**config.mk**
```make
export PLATFORM = ihp-sg13g2
export DESIGN_NAME = kaly_sub_sched
export DESIGN_NICKNAME = d
export VERILOG_FILES = /design/src/rtl/kaly_sub_sched.sv
export SDC_FILE = /design/constraint.sdc
export NUM_CORES = 1
export LEC_CHECK = 0
export BUFFER_PORTS_ARGS = -buffer_cell sg13g2_buf_1
export CELL_PAD_IN_SITES_DETAIL_PLACEMENT = 0
export CELL_PAD_IN_SITES_GLOBAL_PLACEMENT = 1
export CORE_MARGIN = 20
export CORE_UTILIZATION = 48
export DETAILED_ROUTE_END_ITERATION = 6
export GPL_TIMING_DRIVEN = 0
export PLACE_DENSITY = 0.86
export SLEW_MARGIN = 20
export SYNTH_ARGS = -nofsm -noshare
export SYNTH_HDL_FRONTEND = slang
export SYNTH_SLANG_ARGS = --single-unit
```
**constraint.sdc**
```tcl
create_clock -name clk -period 4.5 [get_ports clk]
set_input_delay 0.45 -clock clk [delete_from_list [all_inputs] [get_ports clk]]
set_output_delay 0.45 -clock clk [all_outputs]
set_load 0.005 [all_outputs]
```
**src/rtl/kaly_sub_sched.sv**
```systemverilog
// Two-channel byte substitution scheduler: a 128-bit block channel and a 32-bit
// key channel time-share one kaly_sbox2, one byte per clock edge.

module kaly_sbox2 (
    input  logic [7:0] din,
    output logic [7:0] dout_c
);

    localparam logic [7:0] SBOX [256] = '{
        8'hce, 8'hbb, 8'heb, 8'h92, 8'hea, 8'hcb, 8'h13, 8'hc1, 8'he9, 8'h3a, 8'hd6, 8'hb2, 8'hd2, 8'h90, 8'h17, 8'hf8,
        8'h42, 8'h15, 8'h56, 8'hb4, 8'h65, 8'h1c, 8'h88, 8'h43, 8'hc5, 8'h5c, 8'h36, 8'hba, 8'hf5, 8'h57, 8'h67, 8'h8d,
        8'h31, 8'hf6, 8'h64, 8'h58, 8'h9e, 8'hf4, 8'h22, 8'haa, 8'h75, 8'h0f, 8'h02, 8'hb1, 8'hdf, 8'h6d, 8'h73, 8'h4d,
        8'h7c, 8'h26, 8'h2e, 8'hf7, 8'h08, 8'h5d, 8'h44, 8'h3e, 8'h9f, 8'h14, 8'hc8, 8'hae, 8'h54, 8'h10, 8'hd8, 8'hbc,
        8'h1a, 8'h6b, 8'h69, 8'hf3, 8'hbd, 8'h33, 8'hab, 8'hfa, 8'hd1, 8'h9b, 8'h68, 8'h4e, 8'h16, 8'h95, 8'h91, 8'hee,
        8'h4c, 8'h63, 8'h8e, 8'h5b, 8'hcc, 8'h3c, 8'h19, 8'ha1, 8'h81, 8'h49, 8'h7b, 8'hd9, 8'h6f, 8'h37, 8'h60, 8'hca,
        8'he7, 8'h2b, 8'h48, 8'hfd, 8'h96, 8'h45, 8'hfc, 8'h41, 8'h12, 8'h0d, 8'h79, 8'he5, 8'h89, 8'h8c, 8'he3, 8'h20,
        8'h30, 8'hdc, 8'hb7, 8'h6c, 8'h4a, 8'hb5, 8'h3f, 8'h97, 8'hd4, 8'h62, 8'h2d, 8'h06, 8'ha4, 8'ha5, 8'h83, 8'h5f,
        8'h2a, 8'hda, 8'hc9, 8'h00, 8'h7e, 8'ha2, 8'h55, 8'hbf, 8'h11, 8'hd5, 8'h9c, 8'hcf, 8'h0e, 8'h0a, 8'h3d, 8'h51,
        8'h7d, 8'h93, 8'h1b, 8'hfe, 8'hc4, 8'h47, 8'h09, 8'h86, 8'h0b, 8'h8f, 8'h9d, 8'h6a, 8'h07, 8'hb9, 8'hb0, 8'h98,
        8'h18, 8'h32, 8'h71, 8'h4b, 8'hef, 8'h3b, 8'h70, 8'ha0, 8'he4, 8'h40, 8'hff, 8'hc3, 8'ha9, 8'he6, 8'h78, 8'hf9,
        8'h8b, 8'h46, 8'h80, 8'h1e, 8'h38, 8'he1, 8'hb8, 8'ha8, 8'he0, 8'h0c, 8'h23, 8'h76, 8'h1d, 8'h25, 8'h24, 8'h05,
        8'hf1, 8'h6e, 8'h94, 8'h28, 8'h9a, 8'h84, 8'he8, 8'ha3, 8'h4f, 8'h77, 8'hd3, 8'h85, 8'he2, 8'h52, 8'hf2, 8'h82,
        8'h50, 8'h7a, 8'h2f, 8'h74, 8'h53, 8'hb3, 8'h61, 8'haf, 8'h39, 8'h35, 8'hde, 8'hcd, 8'h1f, 8'h99, 8'hac, 8'had,
        8'h72, 8'h2c, 8'hdd, 8'hd0, 8'h87, 8'hbe, 8'h5e, 8'ha6, 8'hec, 8'h04, 8'hc6, 8'h03, 8'h34, 8'hfb, 8'hdb, 8'h59,
        8'hb6, 8'hc2, 8'h01, 8'hf0, 8'h5a, 8'hed, 8'ha7, 8'h66, 8'h21, 8'h7f, 8'h8a, 8'h27, 8'hc7, 8'hc0, 8'h29, 8'hd7
    };

    always_comb begin
        dout_c = SBOX[din];
    end

endmodule

module kaly_sub_sched #(
    parameter int unsigned KEY_PRI = 0
) (
    input  logic         clk,
    input  logic         rst_n,
    input  logic         blk_start,
    input  logic [127:0] blk_in,
    output logic         blk_busy,
    output logic         blk_done,
    output logic [127:0] blk_out,
    input  logic         key_start,
    input  logic [31:0]  key_in,
    output logic         key_busy,
    output logic         key_done,
    output logic [31:0]  key_out
);

    localparam int unsigned BLK_BYTES = 16;
    localparam int unsigned KEY_BYTES = 4;
    localparam int unsigned BLK_IDX_W = 4;
    localparam int unsigned KEY_IDX_W = 2;

    logic [BLK_IDX_W-1:0] blk_idx;
    logic [KEY_IDX_W-1:0] key_idx;
    logic                 last_key;
    logic                 grant_blk_c;
    logic                 grant_key_c;
    logic [7:0]           sbox_in_c;
    logic [7:0]           sbox_out_c;

    // Arbiter: strict key priority, or alternate on contention (last_key=1 means key won last)
    always_comb begin
        grant_blk_c = 1'b0;
        grant_key_c = 1'b0;
        if (KEY_PRI != 0) begin
            grant_key_c = key_busy;
            grant_blk_c = blk_busy && !key_busy;
        end else if (blk_busy && key_busy) begin
            grant_blk_c = last_key;
            grant_key_c = !last_key;
        end else begin
            grant_blk_c = blk_busy;
            grant_key_c = key_busy;
        end
    end

    always_comb begin
        sbox_in_c = grant_key_c ? key_out[{key_idx, 3'b000} +: 8]
                                : blk_out[{blk_idx, 3'b000} +: 8];
    end

    kaly_sbox2 u_sbox (
        .din    (sbox_in_c),
        .dout_c (sbox_out_c)
    );

    // Block channel: the working register doubles as blk_out
    always_ff @(posedge clk or negedge rst_n) begin
        if (!rst_n) begin
            blk_out  <= '0;
            blk_idx  <= '0;
            blk_busy <= 1'b0;
            blk_done <= 1'b0;
        end else begin
            blk_done <= 1'b0;
            if (blk_start && !blk_busy) begin
                blk_out  <= blk_in;
                blk_idx  <= '0;
                blk_busy <= 1'b1;
            end else if (grant_blk_c) begin
                blk_out[{blk_idx, 3'b000} +: 8] <= sbox_out_c;
                blk_idx <= blk_idx + 1'b1;
                if (blk_idx == BLK_IDX_W'(BLK_BYTES - 1)) begin
                    blk_busy <= 1'b0;
                    blk_done <= 1'b1;
                end
            end
        end
    end

    // Key channel: the working register doubles as key_out
    always_ff @(posedge clk or negedge rst_n) begin
        if (!rst_n) begin
            key_out  <= '0;
            key_idx  <= '0;
            key_busy <= 1'b0;
            key_done <= 1'b0;
        end else begin
            key_done <= 1'b0;
            if (key_start && !key_busy) begin
                key_out  <= key_in;
                key_idx  <= '0;
                key_busy <= 1'b1;
            end else if (grant_key_c) begin
                key_out[{key_idx, 3'b000} +: 8] <= sbox_out_c;
                key_idx <= key_idx + 1'b1;
                if (key_idx == KEY_IDX_W'(KEY_BYTES - 1)) begin
                    key_busy <= 1'b0;
                    key_done <= 1'b1;
                end
            end
        end
    end

    always_ff @(posedge clk or negedge rst_n) begin
        if (!rst_n) begin
            last_key <= 1'b1;
        end else if (grant_key_c) begin
            last_key <= 1'b1;
        end else if (grant_blk_c) begin
            last_key <= 1'b0;
        end
    end

endmodule
```
==> metrics.md, run 1 <==
| Metric | Value |
|---|---|
| CP arrival | `4730 ps` |
| Nets | `2431` |
| CTS tree | `built` |
| Die Area | `approximately 0.072 sq mm` |
| Layout fillers | `2822` |
| Sequential share of the synthesized area | `0.332` |
| Post-Synthesis Cells | `1692` |
| Final setup fails | `0` |
| Core Footprint | `0.0511 sq mm` |
| Root buf cell | `buf_8` |
| Clock slew at reported path FFs | `30 ps` |
| Pin count of the biggest net entering global routing | `17` |
| Yosys top cell by area | `dfrbpq_1` |
| Critical path required time | `roughly 4700 ps` |
| Post-Synthesis Cell Area | `0.0252 sq mm` |
| CTS Hold Buffers Added | `0` |
| Cells after DPL | `2214` |
| Mean number of vias per cell | `between 8 and 9` |
| CTS max path bufs | `3` |
| Final Skew | `16.8 ps` |
| CTS sink count | `171` |
| Highest Clock Rate | `approximately 220 MHz` |
| Initial Utilization | `0.494` |
| Startpoint Class | `register` |
| Area grow syn2layout | `21.4%` |
| Crit path max fanout | `8` |
| Share of layout cells above drive strength 1 | `0.112` |
| DP Wirelength | `90.5 mm` |
| Hold WC Path Type | `input pin to register` |
| Synth area leaders | `dfrbpq_1 33%, o21ai_1 8.7%, a22oi_1 8.6%` |
| Final min period | `4490 ps` |
| Placer congestion estimate | `0.705` |
| YS warnings | `1` |
| Post-synthesis cell type count | `40` |
| Chip height | `approximately 270 um` |
| Worst setup margin | `12.5 ps` |
| WHS Path Cells | `3` |
| Hold Vio Cnt, Final | `0` |
| Synth Flop Type | `dfrbpq_1` |
| Site Rows | `59` |
| Crit. End Element | `register` |
| Well-Tap Cells | `0` |
| Maxcap violations | `0` |
| Via count | `18.4k` |
| Avg Inst Size Synth | `about 15 sq um` |
| DRC errors left | `0` |
| CTS buffer count | `between 40 and 50` |
| Later-pin clock latency in the skew report | `380 ps` |
| Post-route cell area | `0.0306 sq mm` |
| Pre-antenna DRT Iters | `7` |
| RSZ-0062 raised after global routing | `no` |
| Diode count | `0` |
| Overall Global Routing Usage | `0.193` |
| Placed Area | `about 0.029 sq mm` |
| Final period util | `0.997` |
| DP Worst Slack | `-289 ps` |
| Die width | `between 200 and 300 um` |
| Routed wire length | `111 mm` |
| Grt ovf | `0` |
| Number of global-route vias before repair | `between 15k and 20k` |
| Ports | `~330` |
| Final Max Tran Viols | `0` |
| Worst Tran Pin Value | `491 ps` |
| Post-route antenna net violation count | `0` |
| Mapped Nets | `about 1.9k` |
| H-Tree Depth | `5` |
| Non-Filler Instances | `2276` |
| Rel. slew slack | `0.804` |
| Failing checks | `max-fanout violations` |
| Antenna violations before repair | `0` |
| Avg WL per Cell | `around 50 um` |
| Synth Register Bits | `171` |
| Max-fanout violation count | `1` |
| Status | `finished, violations left` |
| Worst Reg-to-Reg Cells | `21` |
| Number of I/O port buffers | `327` |
| WHS | `around 280 ps` |
| Drt initial violations | `2576` |
| Flip-flop and latch area | `roughly 0.0084 sq mm` |
| Yosys top cell area share | `0.332` |
| First-pass GRT wire length | `152 mm` |
| Area occupied by multi-input gates | `around 0.013 sq mm` |
| WS Path Type | `register to register` |
-- per-layer routing --
| layer | global-route usage | wire length, um | vias up |
|---|---|---|---|
| Metal5 | 0.0141 | 4150 | - |
| Metal4 | 0.0502 | 17300 | 425 |
| Metal3 | 0.306 | 47800 | 1944 |
| Metal2 | 0.417 | 41600 | 8468 |
| Metal1 | - | - | 7589 |
-- metrics by stage --
stage / setup TNS, ps / util
2_1_floorplan: 0 / -
3_3_place_gp: -31780 / 0.540
3_5_place_dp: -8280 / 0.568
4_1_cts: 0 / 0.599
5_1_grt: 0 / 0.599
6_report: 0 / 0.599
-- worst max-delay path, cell delays in order (launching register included) --
cell      delay, ps
dfrbpq_1        210
buf_16          110
buf_16           70
buf_1           290
buf_8           170
buf_1           290
buf_8           170
buf_1           270
o21ai_1         180
a221oi_1        290
a21oi_2         150
buf_8           110
buf_1           230
buf_2           190
buf_1           220
a221oi_1        140
nand4_1         200
a221oi_1        380
buf_2           190
buf_8            80
buf_1           240
o21ai_1         130
-- cell usage in the layout, fill, tap and decap left out, types with 42 or more instances in the layout --
cell,Yosys,layout
buf_1,92,606
a221oi_1,49,49
nand2_1,82,82
dfrbpq_1,171,171
o21ai_1,241,241
nand4_1,88,88
buf_2,53,63
nor2_1,127,127
buf_4,53,53
a22oi_1,199,199
a21oi_1,68,68
nand3_1,90,90
mux2_1,42,42
nand2b_1,49,49
buf_8,48,81
-- registers in the layout, summed over array words and instances (netlist names) --
signal / count
key_done: 1
key_idx: 2
blk_out: 128
blk_busy: 1
blk_done: 1
key_busy: 1
key_out: 32
last_key: 1
blk_idx: 4
-- cell type report --
cell class / count / area share
Buffer: 255 / 0.113
Timing Repair Buffer: 524 / 0.125
Clock inverter: 11 / 0.00196
Multi-Input combinational cell: 1236 / 0.431
Sequential cell: 171 / 0.274
Clock buffer: 49 / 0.0492
Inverter: 30 / 0.00587
-- Yosys cell counts, types with 2 or more instances --
library cell	n
o21ai_1	241
a22oi_1	199
dfrbpq_1	171
nor2_1	127
buf_1	92
nand3_1	90
nand4_1	88
nand2_1	82
a21oi_1	68
buf_2	53
buf_4	53
a221oi_1	49
nand2b_1	49
buf_8	48
mux2_1	42
a21o_1	41
mux4_1	26
inv_1	25
nor3_1	22
and2_1	18
nor2_2	13
and3_1	11
xnor2_1	10
buf_16	9
or2_1	9
nor2b_1	8
nor4_1	8
nand2_2	7
or4_1	7
and4_1	4
nand3b_1	4
or3_1	4
a21oi_2	3
inv_2	3
inv_4	2
nor3_2	2
-- path summary, 6_finish.rpt --
| kind | startpoint | to | slack (ps) |
|---|---|---|---|
| setup / recovery | blk_idx[1] | blk_out[116] | 10 |
| hold / removal | blk_in[83] | blk_out[83] | 280 |
| setup reg to reg | blk_idx[1] | blk_out[116] | 10 |
| hold reg to reg | blk_out[85] | blk_out[85] | 340 |
| max in group asynchronous | rst_n | key_out[24] | 2920 |
| min in group asynchronous | rst_n | blk_out[29] | 580 |
-- what timing repair did --
action / 4_1_cts / 5_1_grt
pin swaps: 0 / 2
gates resized for setup: 2 / 6
setup buffers: 0 / 2
hold endpoints to repair: 0 / 0
setup endpoints to repair: 78 / 55
-- kinds of logic (layout without fill, tap and decap cells) --
family	Yosys count	in the layout	share of synthesized area
buffers and inverters	285	869	0.144
xor gates and xnor gates	11	11	0.00633
and+or+nand+nor	556	556	0.200
muxes	68	68	0.0695
DFF	171	171	0.332
AOI/OAI and AO/OA	601	601	0.247
Power of run 1 is left out: the tool's default activity adds up to more than one toggle a clock period on the data nets, which glitch-free logic cannot reach.
==> inputs of run 2 (changes only) <==
CTS_BUF_LIST = sg13g2_buf_4   (was not set)
==> run 2 against run 1 <==
The run still ends with max-fanout violations unresolved. Sequential share of layout area increased by 0.71 points. Clock skew increased by 1.9 ps. Utilization decreased by 1.5 points. First-iteration DRC count increased by 8.1%. Highest routed layer unchanged.
==> metrics.md, run 2 (same netlist as run 1, synthesis figures left out) <==
| Metric | Value |
|---|---|
| Critical path required time | `4760 ps (+20 ps)` |
| CTS buffer count | `49 (unchanged)` |
| Hold Vio Cnt, Final | `0 (unchanged)` |
| RSZ-0062 raised after global routing | `no` |
| Non-Filler Instances | `2276 (unchanged)` |
| Final setup fails | `0 (unchanged)` |
| Hold WC Path Type | `input pin to register` |
| First-pass GRT wire length | `151 mm (-0.44%)` |
| Most frequent cells in the layout | `605 x buf_1, 241 x o21ai_1, 199 x a22oi_1` |
| RR Startpoint | `blk_idx[1]` |
| Placer congestion estimate | `0.705 (unchanged)` |
| Die width | `269 um (unchanged)` |
| WHS | `262 ps (-18.4 ps)` |
| Max reg flops | `128 (unchanged)` |
| Worst R2R End | `blk_out[116]` |
| Ports | `328 (unchanged)` |
| Share of layout cells above drive strength 1 | `0.112 (+0.000439)` |
| Area grow syn2layout | `18.3%` |
| CTS tree | `built` |
| CTS sink count | `171 (unchanged)` |
| Well-Tap Cells | `0 (unchanged)` |
| Hold path startpoint | `blk_in[13]` |
| Final min period | `4430 ps (-59.9 ps)` |
| CTS max path bufs | `3 (unchanged)` |
| Startpoint Class | `register` |
| Highest Clock Rate | `226 MHz (+1.4%)` |
| Root buf cell | `buf_4` |
| Die Area | `0.0725 sq mm (unchanged)` |
| Hold Path End | `blk_out[13]` |
| Post-route antenna net violation count | `0 (unchanged)` |
| Number of global-route vias before repair | `17.2k (-0.023%)` |
| H-Tree Depth | `5 (unchanged)` |
| Initial Utilization | `0.494 (unchanged)` |
| Reg2Reg Setup Slack | `70 ps (+60 ps)` |
| Max-fanout violation count | `1 (unchanged)` |
| Status | `finished, violations left` |
| Final Skew | `18.7 ps (+1.95 ps)` |
| Pin count of the biggest net entering global routing | `17 (unchanged)` |
| Worst Reg-to-Reg Cells | `23 (+9.5%)` |
| Final Max Tran Viols | `0 (unchanged)` |
| Crit. End Element | `register` |
| CP arrival | `4690 ps (-40 ps)` |
| Failing checks | `max-fanout violations` |
| WHS Path Cells | `3 (unchanged)` |
| Mean number of vias per cell | `8.09 (-0.10%)` |
| Final period util | `0.984 (-0.0133)` |
| Routed wire length | `111 mm (-0.31%)` |
| Later-pin clock latency in the skew report | `400 ps (+20 ps)` |
| Worst Tran Pin Value | `491 ps (-0.271 ps)` |
| Top flop regs | `blk_out (128), key_out (32), blk_idx (4)` |
| Antenna violations before repair | `0 (unchanged)` |
| Pre-antenna DRT Iters | `5 (-2)` |
| Avg WL per Cell | `48.6 um (-0.31%)` |
| Grt ovf | `0 (unchanged)` |
| Via count | `18.4k (-0.10%)` |
| Drt initial violations | `2785 (+8.1%)` |
| Rel. slew slack | `0.804 (about the same)` |
| Crit path max fanout | `8 (unchanged)` |
| DP Wirelength | `90.5 mm (unchanged)` |
| Most common cell after layout, fill and taps aside | `buf_1` |
| Cells after DPL | `2214 (unchanged)` |
| Core Footprint | `0.0511 sq mm (unchanged)` |
| WS Path Type | `register to register` |
| Clock slew at reported path FFs | `50 ps (+20 ps)` |
| Number of I/O port buffers | `327 (unchanged)` |
| Site Rows | `59 (unchanged)` |
| Chip height | `269 um (unchanged)` |
| Top reg by flops | `blk_out` |
| DRC errors left | `0 (unchanged)` |
| CTS Hold Buffers Added | `0 (unchanged)` |
| Layout fillers | `2897 (+2.7%)` |
| Maxcap violations | `0 (unchanged)` |
| Overall Global Routing Usage | `0.192 (-0.000827)` |
| Diode count | `0 (unchanged)` |
| Nets | `2431 (unchanged)` |
==> run 2: how the worst max path moves through the flow <==
stage	start	end	slack [ps]
finish	blk_idx[1]	blk_out[116]	70
global route	blk_idx[1]	blk_out[123]	50
CTS	blk_idx[1]	blk_out[18]	20
detailed placement	blk_idx[1]	blk_out[18]	-290
global placement	rst_n	key_out[3]	-260
floorplan	blk_idx[1]	blk_out[120]	2410
==> run 2: worst max-delay path, cell delays in order (launching register included) <==
cell and delay (ps):
dfrbpq_1 220, buf_16 110, buf_16 80, buf_2 210
buf_16 140, buf_2 210, mux4_1 250, or2_1 130
nand4_1 90, and3_2 200, buf_16 80, buf_1 240
buf_16 150, buf_2 180, buf_8 130, buf_1 230
buf_1 220, buf_1 270, a21oi_1 160, a221oi_1 330
buf_2 190, buf_8 90, buf_1 240, o21ai_1 130
==> run 2: repair_timing <==
action                                  4_1_cts  5_1_grt
setup buffers                                 0        2
resized for setup                             2        7
endpoints found under the setup margin       83       57
pin swaps                                     0        2
hold endpoints to repair                      0        0
==> run 2: stage by stage <==
stage	util	TNS, ps	worst slack, ps	area [sq um]
after floorplan	-	0	2410	25200
after global routing	0.584	0	48.6	29800
after detailed placement	0.568	-8280	-289	29000
after CTS	0.583	0	22.6	29800
final	0.584	0	72.3	29800
after global placement	0.540	-31780	-264	27600
==> run 2: per-layer routing <==
metal,global-route usage,wire length (um),vias to the layer above
Metal5,0.0149,4520,-
Metal4,0.0473,17000,463
Metal3,0.305,47300,1980
Metal2,0.416,41700,8384
Metal1,-,-,7580
==> run 2: area by class of cell <==
type | count | area [sq um] | share of cell area
Buffer | 255 | 3460 | 0.116
Clock buffer | 49 | 711 | 0.0239
Clock inverter | 11 | 59.9 | 0.00201
Inverter | 30 | 180 | 0.00602
Multi-Input combinational cell | 1236 | 13200 | 0.443
Sequential cell | 171 | 8380 | 0.281
Timing Repair Buffer | 524 | 3840 | 0.129
Power of run 2 is left out for the same reason.
==> inputs of run 3 (changes only) <==
ABC_AREA = 1   (was not set)
CORE_UTILIZATION = 46   (was 48)
==> run 3 against run 2 <==
The run still ends with max-fanout violations unresolved. Design area down 3.7%. Clock skew up 14 ps. Clock-buffer cell count unchanged. Global-route usage down 1.8 points. Final cell count up 9.9%. Die area up 0.49%. Fmax up 2.0%. Critical path depth up 9. Register-to-register slack better by 90 ps. Critical path type unchanged. Critical endpoint is now blk_out[92]. Largest cell class unchanged.
==> metrics.md, run 3 <==
| Metric | Value |
|---|---|
| Most common cell on crit path | `buf_2` |
| Final period util | `0.965 (-0.0192)` |
| Worst Reg-to-Reg Cells | `32 (+39%)` |
| Wire length on Metal3 | `45.3 mm (-4.2%)` |
| Die width | `270 um (+0.25%)` |
| Status | `finished, violations left` |
| Maxcap violations | `0 (unchanged)` |
| CP startpoint | `blk_idx[0]` |
| RSZ-0062 raised after global routing | `no` |
| Nets | `2657 (+9.3%)` |
| Metal2 WL | `40.1 mm (-3.8%)` |
| DP Worst Slack | `-389 ps (-100 ps)` |
| Sequential share of the synthesized area | `0.345 (+0.0124)` |
| Startpoint Class | `register` |
| Final min period | `4340 ps (-86.3 ps)` |
| Rel. slew slack | `0.835 (+0.0306)` |
| Post-Synthesis Cell Area | `0.0243 sq mm (-3.6%)` |
| Diode count | `0 (unchanged)` |
| Routed wire length | `99.1 mm (-10%)` |
| Yosys top cell by area | `dfrbpq_1` |
| Metal3 Track Usage GR | `0.292 (-0.0135)` |
| Most common cell after layout, fill and taps aside | `buf_1` |
| Metal4 GRT Util | `0.0233 (-0.0241)` |
| Avg Inst Size Synth | `12.5 sq um (-16%)` |
| Post-route antenna net violation count | `0 (unchanged)` |
| Synth Register Bits | `171 (unchanged)` |
| Later-pin clock latency in the skew report | `420 ps (+20 ps)` |
| Post-Synthesis Cells | `1946 (+15%)` |
| Final Max Tran Viols | `0 (unchanged)` |
| Crit. End Element | `register` |
| CP max stage cell | `dfrbpq_1` |
| Hold path startpoint | `key_in[10]` |
| WHS | `233 ps (-29.1 ps)` |
| Initial Utilization | `0.467 (-0.0267)` |
| Root buf cell | `buf_4` |
| Synth area leaders | `dfrbpq_1 34%, nand2_1 12%, a21oi_1 12%` |
| Max incr delay on CP | `210 ps (-120 ps)` |
| Hold Path End | `key_out[10]` |
| Grt ovf | `0 (unchanged)` |
| CTS buffer count | `49 (unchanged)` |
| Top reg by flops | `blk_out` |
| Number of global-route vias before repair | `16.7k (-2.9%)` |
| Final Skew | `32.3 ps (+13.6 ps)` |
| Worst setup margin | `159 ps (+86.3 ps)` |
| CP arrival | `4620 ps (-70 ps)` |
| Top flop regs | `blk_out (128), key_out (32), blk_idx (4)` |
| CTS sink count | `171 (unchanged)` |
| Pre-antenna DRT Iters | `5 (unchanged)` |
| Drt initial violations | `1914 (-31%)` |
| Max-fanout violation count | `1 (unchanged)` |
| Pin count of the biggest net entering global routing | `17 (unchanged)` |
| Crit path max fanout | `8 (unchanged)` |
| Worst Tran Pin Value | `414 ps (-76.7 ps)` |
| Mean number of vias per cell | `6.96 (-14%)` |
| Most frequent cells after synthesis | `403 x nand2_1, 311 x a21oi_1, 209 x nor2_1` |
| Layout fillers | `3219 (+11%)` |
| Post-synthesis cell type count | `29 (-28%)` |
| CTS max path bufs | `3 (unchanged)` |
| WHS Path Cells | `3 (unchanged)` |
| Hold WC Path Type | `input pin to register` |
| Overall Global Routing Usage | `0.174 (-0.0179)` |
| Hold Vio Cnt, Final | `0 (unchanged)` |
| Number of I/O port buffers | `327 (unchanged)` |
| Most frequent cells in the layout | `528 x buf_1, 403 x nand2_1, 311 x a21oi_1` |
| Highest Clock Rate | `230 MHz (+2.0%)` |
| Share of layout cells above drive strength 1 | `0.122 (+0.00982)` |
| Clock slew at reported path FFs | `70 ps (+20 ps)` |
| Count leader, synth | `nand2_1` |
| Reg2Reg Setup Slack | `160 ps (+90 ps)` |
| Avg WL per Cell | `39.6 um (-18%)` |
| Max reg flops | `128 (unchanged)` |
| YS warnings | `1 (unchanged)` |
| Ports | `328 (unchanged)` |
| Chip height | `270 um (+0.25%)` |
| Via count | `17.4k (-5.4%)` |
| H-Tree Depth | `5 (unchanged)` |
| Site Rows | `60 (+1.7%)` |
| Busiest layer in global routing | `Metal2` |
| Antenna violations before repair | `0 (unchanged)` |
| CTS tree | `built` |
| Failing checks | `max-fanout violations` |
| Metal4 WL | `11.5 mm (-33%)` |
| DRC errors left | `0 (unchanged)` |
| Yosys top cell area share | `0.345 (+0.0124)` |
| WS Path Type | `register to register` |
| DP Wirelength | `82.0 mm (-9.3%)` |
| Core Footprint | `0.0520 sq mm (+1.9%)` |
| GR Layer Usage Metal2 | `0.386 (-0.0302)` |
| Area grow syn2layout | `18.2% (about the same)` |
| CTS Hold Buffers Added | `0 (unchanged)` |
| Mapped Nets | `2110 (+14%)` |
| Critical path required time | `4770 ps (about the same)` |
| First-pass GRT wire length | `139 mm (-8.0%)` |
| Well-Tap Cells | `0 (unchanged)` |
| Worst R2R End | `blk_out[92]` |
| Placer congestion estimate | `0.633 (-10%)` |
| Final setup fails | `0 (unchanged)` |
| RR Startpoint | `blk_idx[0]` |
| Synth Flop Type | `dfrbpq_1` |
| Die Area | `0.0728 sq mm (+0.49%)` |
==> run 3: cell types whose count changed in the layout (fill, tap and decap cells not counted), moves of 38 or more <==
cell | before | now
nand2b_1 | 49 | 11
buf_1 | 605 | 528
mux2_1 | 42 | 0
a22oi_1 | 199 | 82
a21o_1 | 41 | 2
nor2_1 | 127 | 209
nand2_1 | 82 | 403
nand2_2 | 7 | 51
o21ai_1 | 241 | 56
a21oi_1 | 68 | 311
a221oi_1 | 49 | 4
nand3_1 | 90 | 170
inv_1 | 36 | 120
==> run 3: timing repair <==
item,4_1_cts,5_1_grt
gates resized for setup,13,14
pin swaps,1,2
endpoints found under the setup margin,62,74
cloned,0,0
setup buffers,1,1
==> run 3: per-stage QoR <==
step	TNS (ps)	cells	util	cell area (sq um)
detailed placement	-12380	2440	0.536	27900
global placement	-56390	2273	0.513	26700
finish	0	2502	0.552	28700
floorplan	0	1946	-	24300
global route	0	2502	0.552	28700
CTS	0	2501	0.551	28700
==> run 3: final cells by class <==
cell class	instances	area [sq um]	area share
inverters	120	684	0.0238
flip-flops and latches	171	8380	0.292
plain buffers	180	2430	0.0846
clock buffers	49	711	0.0248
clock inverters	11	59.9	0.00208
multi-input cells	1475	12800	0.446
repair buffers	496	3650	0.127
==> run 3: worst max path at each step <==
stage / end
floorplan: blk_out[26]
CTS: blk_out[94]
finish: blk_out[92]
global route: blk_out[104]
global placement: blk_busy
detailed placement: blk_out[104]
==> run 3: cells by family after synthesis <==
group	count (synthesis)	synth area share
AND/OR/NAND/NOR	1015	0.347
AO/OA/AOI/OAI	460	0.180
buffers and inverters	300	0.128
flip-flops	171	0.345
==> run 3: worst max-delay path, delay by kind of cell (launching register included) <==
family	cells	cell delay [ps]
flops	1	210
compound gates	4	390
simple gates	9	1020
buf+inv	19	2570
==> run 3: per-layer routing <==
metal   share of wire  up-vias
Metal5          0.023        -
Metal4           0.12      187
Metal3           0.46     1438
Metal2           0.40     8036
Metal1              -     7754
Power of run 3 is left out for the same reason.
